File: src/rtl/rv32i_types.sv
// rtl/rv32i_types.sv - shared pipeline types and stage-register defaults
package rv32i_types;

  localparam int PIPE_DEPTH_DEFAULT = 2;

  typedef struct packed {
    logic [31:0] pc;
    logic [31:0] instr;
  } if_id_pipeline_reg;

  typedef struct packed {
    logic [31:0] pc;
    logic [31:0] rs1_data;
    logic [31:0] rs2_data;
    logic [31:0] imm;
    logic [4:0]  rd;
    logic        reg_we;
  } id_ex_pipeline_reg;

endpackage

File: src/rtl/pipe_buf_mem.sv
// rtl/pipe_buf_mem.sv - DEPTH x WIDTH register array, one write port, async read
module pipe_buf_mem #(
  parameter int WIDTH = 32,
  parameter int DEPTH = 2,
  parameter int AW    = 1
) (
  input  logic             clk,
  input  logic             clear,
  input  logic             we,
  input  logic [AW-1:0]    waddr,
  input  logic [WIDTH-1:0] wdata,
  input  logic [AW-1:0]    raddr,
  output logic [WIDTH-1:0] rdata
);

  logic [WIDTH-1:0] mem [DEPTH];

  always_ff @(posedge clk or posedge clear) begin
    if (clear) begin
      for (int i = 0; i < DEPTH; i++) mem[i] <= '0;
    end else if (we) begin
      mem[waddr] <= wdata;
    end
  end

  assign rdata = mem[raddr];

endmodule

File: src/rtl/pipe_stage_elastic.sv
// rtl/pipe_stage_elastic.sv - handshaked in-order pipeline stage register with flush
module pipe_stage_elastic
  import rv32i_types::*;
#(
  parameter int WIDTH       = 32,
  parameter int DEPTH       = PIPE_DEPTH_DEFAULT,
  parameter bit ZERO_BUBBLE = 1'b1
) (
  input  logic                       clk,
  input  logic                       rst,
  input  logic                       flush,
  input  logic                       in_valid,
  output logic                       in_ready,
  input  logic [WIDTH-1:0]           in_data,
  output logic                       out_valid,
  input  logic                       out_ready,
  output logic [WIDTH-1:0]           out_data,
  output logic [$clog2(DEPTH+1)-1:0] count
);

  localparam int CW = $clog2(DEPTH + 1);
  localparam int PW = (DEPTH > 1) ? $clog2(DEPTH) : 1;
  localparam logic [CW-1:0] FULL = CW'(DEPTH);
  localparam logic [PW-1:0] LAST = PW'(DEPTH - 1);

  logic [PW-1:0]    wr_ptr, rd_ptr, wr_ptr_next, rd_ptr_next;
  logic [CW-1:0]    count_next;
  logic             push, pop;
  logic [WIDTH-1:0] head;

  // Explicit wrap so non-power-of-2 depths cycle through exactly DEPTH slots
  function automatic logic [PW-1:0] wrap_inc(input logic [PW-1:0] p);
    return (p == LAST) ? '0 : p + PW'(1);
  endfunction

  assign out_valid = (count != '0);
  assign push      = in_valid & in_ready & ~flush;
  assign pop       = out_valid & out_ready & ~flush;

  always_comb begin
    count_next  = count;
    wr_ptr_next = wr_ptr;
    rd_ptr_next = rd_ptr;
    if (flush) begin
      count_next  = '0;
      wr_ptr_next = '0;
      rd_ptr_next = '0;
    end else begin
      if (push) wr_ptr_next = wrap_inc(wr_ptr);
      if (pop)  rd_ptr_next = wrap_inc(rd_ptr);
      if (push && !pop)      count_next = count + CW'(1);
      else if (pop && !push) count_next = count - CW'(1);
    end
  end

  // in_ready is a flop so upstream never sees a path from out_ready
  always_ff @(posedge clk or posedge rst) begin
    if (rst) begin
      count    <= '0;
      wr_ptr   <= '0;
      rd_ptr   <= '0;
      in_ready <= 1'b1;
    end else begin
      count    <= count_next;
      wr_ptr   <= wr_ptr_next;
      rd_ptr   <= rd_ptr_next;
      in_ready <= (count_next < FULL);
    end
  end

  pipe_buf_mem #(
    .WIDTH (WIDTH),
    .DEPTH (DEPTH),
    .AW    (PW)
  ) u_mem (
    .clk   (clk),
    .clear (rst),
    .we    (push),
    .waddr (wr_ptr),
    .wdata (in_data),
    .raddr (rd_ptr),
    .rdata (head)
  );

  assign out_data = (ZERO_BUBBLE && !out_valid) ? '0 : head;

endmodule

File: config.mk
export PLATFORM = asap7
export DESIGN_NAME = pipe_stage_elastic
export DESIGN_NICKNAME = d
export VERILOG_FILES = /design/src/rtl/rv32i_types.sv /design/src/rtl/pipe_buf_mem.sv /design/src/rtl/pipe_stage_elastic.sv
export SDC_FILE = /design/constraint.sdc
export NUM_CORES = 1
export LEC_CHECK = 0
export ABC_CLOCK_PERIOD_IN_PS = 615
export BUFFER_PORTS_ARGS = -buffer_cell BUFx2_ASAP7_75t_R
export CORE_MARGIN = 1.5
export CORE_UTILIZATION = 35
export CORNER = TC
export DETAILED_ROUTE_END_ITERATION = 10
export HOLD_SLACK_MARGIN = 8.0
export SYNTH_ARGS = -nofsm -noshare
export SYNTH_HDL_FRONTEND = slang
export SYNTH_HIERARCHICAL = 1
export SYNTH_MINIMUM_KEEP_SIZE = 0
export SYNTH_SLANG_ARGS = --single-unit
File: constraint.sdc
# times in ps, capacitances in fF
create_clock -name clk -period 615 [get_ports clk]
set_input_delay 61.5 -clock clk [delete_from_list [all_inputs] [get_ports clk]]
set_output_delay 61.5 -clock clk [all_outputs]
set_load 2 [all_outputs]
After elaboration in Yosys (flattened, before gate mapping)
Cells that the tools add are included.

storage, ports and cells
  register bits after elaboration = 69
  input port bits = 37
  word-level logic and storage cells = 45

cells by class
  add/sub/neg operators = 4
  magnitude comparators = 4
  muxes and demuxes = 16
  bitwise logic cells = 7
  reduce and logical (&&, ||, !) cells = 8

operators by type and width
  kind                 number
  $mux 32              5
  $bwmux 64            1
  $demux 32 s1         1
  $mux 1               6
  $mux 2               3
  $reduce_bool 2->1    3
  $and 1x1->1          4
  $ge 2x2->1 const B   2
  $not 1->2            2
  $logic_and 1x1->1    3
  $add 1x1->1 const B  2
  $add 2x1->2 const B  1
  $logic_not 1->1      2
  $lt 2x1->1 const B   1
  $lt 2x2->1 const B   1
  $sub 2x1->2 const B  1
  $not 1->1            1

Logic depth before layout (Yosys ltp)
Gate-level depths: netlist (run 1).

  depth in word-level cells = 8
  mapped depth = 7
  mapped depth without buffers = 6

Modules after synthesis
Netlist (run 1), hierarchy kept.

by module, submodules not included
  module              instances  cells each  area each (sq um)
  pipe_buf_mem        1          316         46.292
  pipe_stage_elastic  1          67          7.669

Worst setup path after synthesis (run 1)
No wires, ideal clock.

  path type = register to output
  start = register rd_ptr
  end = output port out_data[26]
  data arrival time = 191.1 ps
  path slack = 362.4 ps
  cell stages (with the launch flop) = 7
  path through = DFFASRHQNx1 -> INVx1 -> BUFx3 -> BUFx2 -> NAND2x1 -> OA21x2 -> AND2x2

on the way
  longest elaborated chain between the ends = 5

ends and longest elaborated chain
  item                                         RTL line                  source
  start, declared                              pipe_stage_elastic.sv:26  logic [PW-1:0] wr_ptr, rd_ptr, wr_ptr_next, rd_ptr_next;
  start signal, assigned                       pipe_stage_elastic.sv:66  rd_ptr <= rd_ptr_next;
  $not 1->2 (not written as such)              pipe_buf_mem.sv:26        assign rdata = mem[raddr];
  $mux 32 (not written as such) (3 in series)  pipe_buf_mem.sv:26
  named net head[26]                           pipe_stage_elastic.sv:29  logic [WIDTH-1:0] head;
  $mux 32                                      pipe_stage_elastic.sv:85  assign out_data = (ZERO_BUBBLE && !out_valid) ? '0 : head;
  end, declared                                pipe_stage_elastic.sv:17  output logic [WIDTH-1:0] out_data,

The timed path passes the listed nets, and every way through them passes these cells. The select of a mux whose other input is x is not followed.

Worst setup path after layout (run 1)
  start = register rd_ptr
  end = output port out_data[28]

The elaborated chain is that of the path after synthesis.

==> flow_metrics.py, run 1 <==
metrics = {
    "finish": {
        "antenna_cells_inserted": 0,
        "layout.cells.non_filler": 606,
        "final_nets": 549,
        "post_route_cells_drive_above_1_share_pct": 45.7,
        "layout-area-overhead-vs-synth_pct": 19.8,
    },
    "detailed_routing": {
        "drt-vias-per-instance": 6.01,
        "route.antenna.remaining_nets": 0,
        "drt_pass1_iterations": 4,
        "routed-wl-m3_um": 477,
        "m2_layer_wirelength_in_the_final_routing_um": 467,
        "m4_length_um": 80,
        "postRouteWirelength_um": 1070,
        "route.detailed.wl_per_inst_um": 1.77,
        "first_iter_violations": 141,
        "detail_route.drc_violations": 0,
        "via_count": 3643,
    },
    "synthesis": {
        "yosys_most_used_dff": "DFFASRHQNx1_ASAP7_75t_R",
        "synth_sequential_area_ratio_pct": 48.5,
        "yosys.cell_count.top_type": "OA21x2_ASAP7_75t_R",
        "post_synth_inst_count": 383,
        "netlist.top_cell.by_area": "DFFASRHQNx1_ASAP7_75t_R",
        "synth.area.top_cells": "DFFASRHQNx1_ASAP7_75t_R 48%, OA21x2_ASAP7_75t_R 18%, NAND2x1_ASAP7_75t_R 11%",
        "netlist_area_um2": 54.0,
        "share_of_flip_flops_with_an_asynchronous_set_or_reset_pct": 100,
        "ys_ff_latch": 69,
        "post_synth_num_cell_types": 21,
        "yosys-top-cells-count": "97 x OA21x2_ASAP7_75t_R, 69 x DFFASRHQNx1_ASAP7_75t_R, 65 x NAND2x1_ASAP7_75t_R",
        "synthesis.yosys.warnings": 33,
        "post_synth.cell_area_avg_um2": 0.141,
        "synth_top_cell_area_share_pct": 48.5,
    },
    "clocking": {
        "insertion_delay_ps": 61,
        "cts_tree": "built",
        "maximum_count_of_clock_buffers_along_a_single_path": 2,
        "cts.sink_count": 69,
        "h-tree-depth": 3,
        "root_buffer": "BUFx4_ASAP7_75t_R",
        "post_cts.resized_instances": 0,
        "cts.clk_slew.worst_paths_ps": 21,
        "cts_made_buffers": 9,
    },
    "global_routing": {
        "overflow": 0,
        "grt_usage_pct": 5.56,
        "grt_pass1_wl_um": 1710,
        "pin_count_of_the_biggest_net_entering_global_routing": 65,
        "first_global_vias": 3346,
    },
    "setup_path": {
        "endpoint_class_of_the_critical_path": "output port",
        "critPathLaunchType": "flip-flop",
        "criticalPathCategory": "flip-flop to output port",
        "arrival_ps": 367,
        "worstPathCellList": "INVx2 > BUFx3 > NAND2x1 > OA21x2 > AND2x2 > BUFx2",
        "critical_path.max_stage_delay_ps": 79,
        "crit_path_top_delay_cell": "BUFx3_ASAP7_75t_R",
        "setup.reg_to_reg.worst_slack_ps": 233,
        "crit_required_ps": 554,
        "worst-path-max-fanout": 36,
    },
    "place": {
        "dpl.hpwl_um": 743,
        "globalplace.congestion": 0.514,
        "io_buffers": 72,
        "place.detailed.instances": 590,
    },
    "pwr": {
        "power_per_cell_area_mw_per_mm2": 6570,
        "power.ir.vdd_worst_mv": 1.38,
        "cellLeakagePower_nw": 45.0,
    },
    "floorplan": {
        "fp.coreArea_um2": 150,
        "design.die.area_um2": 238,
        "initial_core_util_pct": 35.9,
        "die-height_um": 15.4,
        "ios": 73,
        "die-width_um": 15.4,
        "floorplan.rows": 45,
    },
    "timing": {
        "timing.final.crit_share_pct": 69.6,
        "max_clock_freq_ghz": 2.34,
        "grt_setup_unrepaired": "no",
        "number_of_hold_slack_violations_in_the_final_timing_report": 0,
        "max_slew.worst_pin.slew_ps": 226,
        "report.final.slew_viol_count": 0,
        "finalSetupTns_ps": 0,
        "min_clock_period_post_route_ps": 428,
        "setup-violations-final": 0,
        "max_slew_headroom_pct": 29.4,
        "clock_skew_ps": 3.23,
    },
    "min_path": {
        "worst_hold_path_type": "input port to flip-flop",
    },
    "status": {
        "status": "finished, final reports clean",
    },
    "flow_run": {
        "drv_cap": 0,
    },
}
-- worst paths after layout --
path,startpoint,endpoint,cells after the start
worst max-delay path,rd_ptr,out_data[28],6
worst min-delay path,flush,rd_ptr,2
worst max register to register,in_ready,u_mem/mem[62],6
max in group asynchronous,rst,u_mem/mem[29],4
min in group asynchronous,rst,count[0],3
worst min register to register,u_mem/mem[63],u_mem/mem[63],2
-- what timing repair did --
action,CTS,global route
setup endpoints to repair,0,0
endpoints found under the hold margin,4,0
hold buffers,1,0
setup buffers,0,0
-- registers in the layout (all words and copies together) (netlist names) --
name	cells
wr_ptr	1
count	2
in_ready	1
u_mem/mem	64
rd_ptr	1
-- worst max-delay path: cells and delay by family, from the launching register on --
family,cells,cell delay [ps]
and+or+nand+nor,2,39
buffers and inverters,3,161
AOI/OAI and AO/OA,1,23
DFF,1,62
-- stage by stage --
step                total power, mW  utilization (%)  worst slack [ps]  instance area [µm²]  hold slack [ps]
finish                        0.425             43.0               187                 64.6             19.0
global route                  0.441             43.0               167                 64.6             14.1
CTS                           0.428             43.0               188                 64.6             16.0
detailed placement            0.335             41.8               233                 62.9             72.4
global placement              0.334             41.8               241                 62.9             72.6
floorplan                     0.312                -               362                 56.9             51.6
-- area by class of cell --
cell class | instances | area (µm²)
fill | 802 | 85.6
sequential | 69 | 26.2
multi-input combinational | 245 | 23.6
timing repair buffer | 77 | 5.67
tie | 69 | 3.02
tap | 90 | 2.62
inverter | 41 | 1.90
clock buffer | 15 | 1.72
-- layer usage --
metal / part of all wire [%] / GRT usage, %
M6: 0 / 0
M7: 0 / 0
M4: 7.5 / 1.92
M5: 4.3 / 2.40
M3: 45 / 9.50
M2: 44 / 13.6
-- where the power goes --
part	switching [mW]	internal (mW)
clock network	0.0435	0.0499
logic	0.0615	0.0792
registers	0.0213	0.169
-- cells in the final DEF, fill, tap and decap left out, drive strengths merged --
cell,instances
AND2,34
NOR3,1
AO21,2
NOR2,5
AND5,1
TIEHI,69
DFFASRHQN,69
OR3,33
BUF,92
NAND2,68
XNOR2,3
INV,41
OA21,97
OR2,1
-- logic make-up after synthesis --
logic type,count (synthesis),synth area share [%]
buf+inv,67,7.70
compound gates,99,18.7
xor+xnor,3,0.946
other cells,2,0.162
flops,69,48.5
simple gates,143,24.0
Power figures use the tool's default switching activity.
==> run 2, diff against run 1 <==
Settings changed: ABC_AREA set to 1, ABC_CLOCK_PERIOD_IN_PS 615 to 450.
Clock period 615 ps to 450 ps, I/O delays scaled along.
==> flow_metrics.py, run 2 <==
metrics = {
    "timing": {
        "setup-violations-final": 0,
        "report.final.slew_viol_count": 0,
        "finalSetupTns_ps": 0,
        "max_slew_headroom_pct": 18.7,
        "clock_skew_ps": 3.55,
        "min_clock_period_post_route_ps": 349,
        "grt_setup_unrepaired": "no",
        "max_clock_freq_ghz": 2.86,
        "timing.final.crit_share_pct": 77.6,
        "max_slew.worst_pin.slew_ps": 260,
        "number_of_hold_slack_violations_in_the_final_timing_report": 0,
    },
    "synthesis": {
        "post_synth.cell_area_avg_um2": 0.140,
        "netlist.top_cell.by_area": "DFFASRHQNx1_ASAP7_75t_R",
        "synth_top_cell_area_share_pct": 36.9,
        "post_synth_inst_count": 508,
        "synth_sequential_area_ratio_pct": 36.9,
        "ys_ff_latch": 69,
        "yosys.cell_count.top_type": "NAND2x1_ASAP7_75t_R",
        "post_synth_num_cell_types": 26,
        "yosys_most_used_dff": "DFFASRHQNx1_ASAP7_75t_R",
        "netlist_area_um2": 70.9,
        "synth.area.top_cells": "DFFASRHQNx1_ASAP7_75t_R 37%, NAND3x1_ASAP7_75t_R 14%, NAND2x1_ASAP7_75t_R 12%",
        "synthesis.yosys.warnings": 33,
        "yosys-top-cells-count": "100 x NAND2x1_ASAP7_75t_R, 72 x INVx1_ASAP7_75t_R, 69 x DFFASRHQNx1_ASAP7_75t_R",
        "share_of_flip_flops_with_an_asynchronous_set_or_reset_pct": 100,
    },
    "detailed_routing": {
        "postRouteWirelength_um": 1300,
        "routed-wl-m3_um": 652,
        "drt-vias-per-instance": 5.95,
        "detail_route.drc_violations": 0,
        "via_count": 4563,
        "m4_length_um": 73,
        "route.detailed.wl_per_inst_um": 1.70,
        "m2_layer_wirelength_in_the_final_routing_um": 524,
        "first_iter_violations": 99,
        "drt_pass1_iterations": 3,
        "route.antenna.remaining_nets": 0,
    },
    "finish": {
        "top_register": "u_mem/mem",
        "antenna_cells_inserted": 0,
        "layout.cells.non_filler": 767,
        "final_nets": 695,
        "layout_common_cells": "109 x BUFx2_ASAP7_75t_R, 100 x NAND2x1_ASAP7_75t_R, 69 x INVx1_ASAP7_75t_R, 69 x DFFASRHQNx1_ASAP7_75t_R, 69 x TIEHIx1_ASAP7_75t_R",
        "layout-area-overhead-vs-synth_pct": 15.7,
        "post_route_cells_drive_above_1_share_pct": 31.1,
        "largest_reg_flops": 64,
        "biggestRegsByFlops": "u_mem/mem: 64 flops, count: 2 flops",
        "most_common_cell_after_layout_fill_and_taps_aside": "BUFx2_ASAP7_75t_R",
        "fill_cells": 1040,
    },
    "setup_path": {
        "critPathBufInv": 1,
        "cell_family_with_most_cp_delay": "simple AND/OR/NAND/NOR gates",
        "crit_required_ps": 405,
        "worstPathCellList": "NAND2x2 > AND2x2 > BUFx2",
        "worst-path-max-fanout": 34,
        "arrival_ps": 304,
        "crit_path_top_delay_cell": "DFFASRHQNx1_ASAP7_75t_R",
        "endpoint_class_of_the_critical_path": "output port",
        "critical_path.max_stage_delay_ps": 93,
        "critPathLaunchType": "flip-flop",
        "criticalPathCategory": "flip-flop to output port",
    },
    "pwr": {
        "cellLeakagePower_nw": 50.1,
        "power.ir.vdd_worst_mv": 3.32,
        "power_mw": 1.15,
        "power_per_cell_area_mw_per_mm2": 14000,
    },
    "place": {
        "place.detailed.instances": 717,
        "dpl.hpwl_um": 848,
        "globalplace.congestion": 0.513,
        "io_buffers": 72,
    },
    "global_routing": {
        "grt_usage_pct": 5.48,
        "grt_pass1_wl_um": 2120,
        "overflow": 0,
        "pin_count_of_the_biggest_net_entering_global_routing": 100,
        "first_global_vias": 4416,
    },
    "floorplan": {
        "fp.coreArea_um2": 199,
        "initial_core_util_pct": 35.6,
        "floorplan.rows": 52,
        "design.die.area_um2": 297,
        "die-width_um": 17.2,
        "ios": 73,
        "die-height_um": 17.2,
    },
    "clocking": {
        "cts_made_buffers": 9,
        "cts.sink_count": 69,
        "cts.clk_slew.worst_paths_ps": 22,
        "insertion_delay_ps": 62,
        "buffers_inserted_during_post_cts_setup_optimization": 0,
        "cts_tree": "built",
        "h-tree-depth": 3,
        "maximum_count_of_clock_buffers_along_a_single_path": 2,
        "root_buffer": "BUFx4_ASAP7_75t_R",
    },
    "status": {
        "status": "finished, final reports clean",
    },
    "min_path": {
        "worst_hold_path_type": "input port to flip-flop",
    },
    "flow_run": {
        "drv_cap": 0,
    },
}
## run 2: cell types whose count changed in the layout (fill, tap and decap cells not counted), moves of 3 or more
| cell | delta |
|---|---|
| OAI21x1_ASAP7_75t_R | +38 |
| BUFx8_ASAP7_75t_R | +3 |
| OA21x2_ASAP7_75t_R | -65 |
| OR3x1_ASAP7_75t_R | -32 |
| BUFx2_ASAP7_75t_R | +33 |
| NAND2x1_ASAP7_75t_R | +35 |
| INVx1_ASAP7_75t_R | +34 |
| NAND3x1_ASAP7_75t_R | +64 |
| AOI21x1_ASAP7_75t_R | +36 |
## run 2: cell families (layout without fill, tap and decap cells)
group,after synthesis,after routing,share of synthesized area [%]
buf+inv,116,204,12.1
other cells,2,69,0.123
compound gates,108,108,17.0
simple gates,212,212,33.6
flops,69,69,36.9
xor+xnor,1,1,0.247
## run 2: final cells by class
class / count / area (µm²) / area share [%]
timing repair buffer: 111 / 8.34 / 10.2
tap: 104 / 3.03 / 3.70
tie: 69 / 3.02 / 3.68
inverter: 77 / 3.57 / 4.35
clock buffer: 16 / 1.84 / 2.24
sequential: 69 / 26.2 / 31.9
multi-input combinational: 321 / 36.1 / 44.0
## run 2: worst paths after layout
kind                               startpoint             to  slack, ps  depth (start not counted)
worst max-delay path                 count[0]   out_data[23]        101                          3
worst min-delay path                    flush       in_ready         15                          3
worst max register to register       in_ready       in_ready        144                          5
worst min register to register  u_mem/mem[54]  u_mem/mem[54]         66                          3
max in group asynchronous                 rst  u_mem/mem[49]        342                          4
min in group asynchronous                 rst       count[1]         24                          4
## run 2: metrics by stage
step / area, µm² / setup slack, ps / utilization (%) / hold slack [ps]
floorplan: 73.9 / 220 / - / 35.1
global placement: 77.7 / 172 / 39.0 / 59.1
detailed placement: 77.7 / 170 / 39.0 / 59.8
CTS: 82.1 / 97.2 / 41.2 / 12.2
global route: 82.1 / 84.4 / 41.2 / 9.33
finish: 82.1 / 101 / 41.2 / 15.2
## run 2: worst reg2reg max path, stage delays in order, from the launching register on
cell and delay (ps):
DFFASRHQNx1_ASAP7_75t_R 80, NOR3x2_ASAP7_75t_R 27, BUFx10_ASAP7_75t_R 42, NAND2x1_ASAP7_75t_R 112, AOI21x1_ASAP7_75t_R 16, AOI21x1_ASAP7_75t_R 13
## run 2: metal layers
metal  track usage [%]  vias to the layer above  share of wire [%]
M6                   0                        0                  0
M5                2.24                        2                4.1
M1                   -                     1812                  -
M3                10.7                      162                 50
M2                12.5                     2530                 40
M7                   0                        -                  0
M4                1.38                       57                5.6
## run 2: power breakdown
group          internal (mW)  total, mW  switching, mW  leakage [nW]
Combinational          0.276      0.638          0.362          36.0
Clock                 0.0718      0.133         0.0616          2.23
Sequential             0.313      0.376         0.0629          11.9
Total                  0.661       1.15          0.487          50.1
## run 2: timing repair
item | 4_1_cts | 5_1_grt
hold buffers | 34 | 0
resized for setup | 0 | 0
endpoints found under the hold margin | 68 | 0
==> run 3, diff against run 2 <==
Settings changed: ABC_CLOCK_PERIOD_IN_PS 450 to 320.
Clock period 450 ps to 320 ps, I/O delays scaled along.
==> flow_metrics.py, run 3 (synthesized netlist as in run 2, its figures left out) <==
metrics = {
    "detailed_routing": {
        "m4_length_um": 85,
        "route.detailed.wl_per_inst_um": 1.69,
        "route.antenna.remaining_nets": 0,
        "drt-vias-per-instance": 5.79,
        "detail_route.drc_violations": 0,
        "first_iter_violations": 79,
        "routed-wl-m3_um": 689,
        "via_count": 4724,
        "drt_pass1_iterations": 4,
        "postRouteWirelength_um": 1380,
        "m2_layer_wirelength_in_the_final_routing_um": 554,
        "highest_layer": "M5",
    },
    "finish": {
        "final_nets": 744,
        "layout_common_cells": "150 x BUFx2_ASAP7_75t_R, 100 x NAND2x1_ASAP7_75t_R, 69 x INVx1_ASAP7_75t_R, 69 x DFFASRHQNx1_ASAP7_75t_R, 69 x TIEHIx1_ASAP7_75t_R",
        "top_register": "u_mem/mem",
        "total_area_of_multi_input_combinational_cells_um2": 36.1,
        "most_common_cell_after_layout_fill_and_taps_aside": "BUFx2_ASAP7_75t_R",
        "biggestRegsByFlops": "u_mem/mem: 64 flops, count: 2 flops",
        "post_route_cells_drive_above_1_share_pct": 35.8,
        "seqCellArea_um2": 26.2,
        "final_area_um2": 86.5,
        "largest_reg_flops": 64,
        "fill_cells": 1047,
        "antenna_cells_inserted": 0,
        "layout-area-overhead-vs-synth_pct": 21.9,
    },
    "floorplan": {
        "initial_core_util_pct": 35.6,
        "floorplan.rows": 52,
        "die-height_um": 17.2,
        "die-width_um": 17.2,
        "fp.coreArea_um2": 199,
        "design.die.area_um2": 297,
        "ios": 73,
    },
    "pwr": {
        "clkPwrFrac_pct": 11.0,
        "net-switching-power_mw": 0.697,
        "seq_power_share_pct": 31.8,
        "cellLeakagePower_nw": 55.8,
        "power.ir.vdd_worst_mv": 4.52,
        "power_per_cell_area_mw_per_mm2": 19100,
        "internal_power_mw": 0.957,
        "comb_power_share_pct": 57.1,
        "power.switching_fraction_pct": 42.1,
    },
    "setup_path": {
        "worst-r2r-cell-count": 5,
        "crit_path_top_delay_cell": "DFFASRHQNx1_ASAP7_75t_R",
        "critPathLaunchType": "flip-flop",
        "crit_reg_reg_startpoint": "in_ready",
        "crit-reg2reg-capture": "u_mem/mem[24]",
        "worst_setup_path_startpoint": "rd_ptr",
        "crit_required_ps": 288,
        "critical_path.max_stage_delay_ps": 69,
        "criticalPathCategory": "flip-flop to output port",
        "worstSetupPathDepth": 6,
        "cell_family_with_most_cp_delay": "buffers and inverters",
        "critPathBufInv": 3,
        "endpoint_class_of_the_critical_path": "output port",
        "worst_setup_path_endpoint": "out_data[22]",
        "setup.reg_to_reg.worst_slack_ps": 67,
        "worst-path-max-fanout": 30,
        "worstPathCellList": "INVx3 > BUFx16f > NAND2x1 > OA21x2 > AND2x2 > BUFx2",
        "arrival_ps": 272,
    },
    "global_routing": {
        "grt_pass1_wl_um": 2220,
        "overflow": 0,
        "grt_usage_pct": 5.70,
        "first_global_vias": 4603,
        "pin_count_of_the_biggest_net_entering_global_routing": 75,
    },
    "place": {
        "placement.cell_area_um2": 78.7,
        "dpl.hpwl_um": 900,
        "io_buffers": 72,
        "globalplace.congestion": 0.529,
    },
    "clocking": {
        "cts_made_buffers": 9,
        "cts_tree": "built",
        "maximum_count_of_clock_buffers_along_a_single_path": 2,
        "cts.clk_slew.worst_paths_ps": 21,
        "root_buffer": "BUFx4_ASAP7_75t_R",
        "insertion_delay_ps": 62,
        "h-tree-depth": 3,
        "cts.sink_count": 69,
    },
    "timing": {
        "number_of_hold_slack_violations_in_the_final_timing_report": 0,
        "min_clock_period_post_route_ps": 304,
        "grt_setup_unrepaired": "no",
        "max_slew.worst_pin.slew_ps": 137,
        "max_slew_headroom_pct": 57.1,
        "finalSetupTns_ps": 0,
        "timing.final.crit_share_pct": 95.1,
        "max_clock_freq_ghz": 3.29,
        "clock_skew_ps": 2.89,
        "report.final.slew_viol_count": 0,
        "setup-violations-final": 0,
    },
    "min_path": {
        "worst_hold_path_type": "input port to flip-flop",
    },
    "flow_run": {
        "drv_cap": 0,
    },
    "status": {
        "status": "finished, final reports clean",
    },
}
run 3: cell types whose count changed in the layout (fill, tap and decap cells not counted):
cell                 previous run  this run
BUFx3_ASAP7_75t_R               3         4
BUFx8_ASAP7_75t_R               4         2
BUFx10_ASAP7_75t_R              1         4
BUFx6f_ASAP7_75t_R              1         6
BUFx2_ASAP7_75t_R             109       150
BUFx16f_ASAP7_75t_R             0         1
INVx2_ASAP7_75t_R               4         3
INVx3_ASAP7_75t_R               2         3
run 3: power by group through the flow:
stage / registers [mW] / clock network [mW] / logic (mW)
after floorplan: 0.525 / 0 / 0.790
after global placement: 0.536 / 0 / 0.911
after detailed placement: 0.538 / 0 / 0.919
after CTS: 0.530 / 0.187 / 0.937
after global routing: 0.534 / 0.195 / 1.00
final: 0.526 / 0.183 / 0.945
run 3: layout make-up:
type                            count  area share [%]
Clock buffer                       16            2.04
Inverter                           77            4.15
Multi-Input combinational cell    321            41.8
Sequential cell                    69            30.3
Tap cell                          104            3.51
Tie cell                           69            3.49
Timing Repair Buffer              160            14.8
run 3: tightest hold or removal path, stage by stage:
cell                 delay [ps]
BUFx2_ASAP7_75t_R            15
BUFx2_ASAP7_75t_R            19
NAND3x1_ASAP7_75t_R          14
NAND2x1_ASAP7_75t_R           9
run 3: repair_timing:
item | in CTS | in global routing
hold buffers | 65 | 9
setup buffers | 0 | 3
cloned | 0 | 1
hold endpoints to repair | 88 | 10
gates resized for setup | 1 | 3
setup endpoints to repair | 15 | 29
run 3: metrics by stage:
stage          std cells  setup WS, ps  hold WS [ps]  power (mW)  utilization [%]
2_1_floorplan        575          96.4          22.1        1.32                -
3_5_place_dp         722          69.1          47.3        1.46             39.5
3_3_place_gp         722          71.4          45.9        1.45             39.5
6_report             816          15.7          10.7        1.65             43.4
5_1_grt              816          1.32          8.04        1.73             43.4
4_1_cts              803          5.97          8.03        1.65             42.8
run 3: per-layer routing:
metal	vias up	global-route usage (%)
M7	-	0
M2	2591	12.6
M5	0	2.32
M4	52	1.45
M3	171	11.4
M6	0	0
M1	1910	-
run 3: worst min path at each step:
stage / depth (start not counted) / slack [ps] / end / start
after floorplan: 1 / 22 / count[0] / rst
after detailed placement: 2 / 47 / count[0] / rst
after global routing: 4 / 8 / u_mem/mem[30] / in_data[30]
final: 4 / 11 / u_mem/mem[61] / in_data[29]
after global placement: 2 / 46 / count[0] / rst
after CTS: 4 / 8 / u_mem/mem[44] / in_data[12]
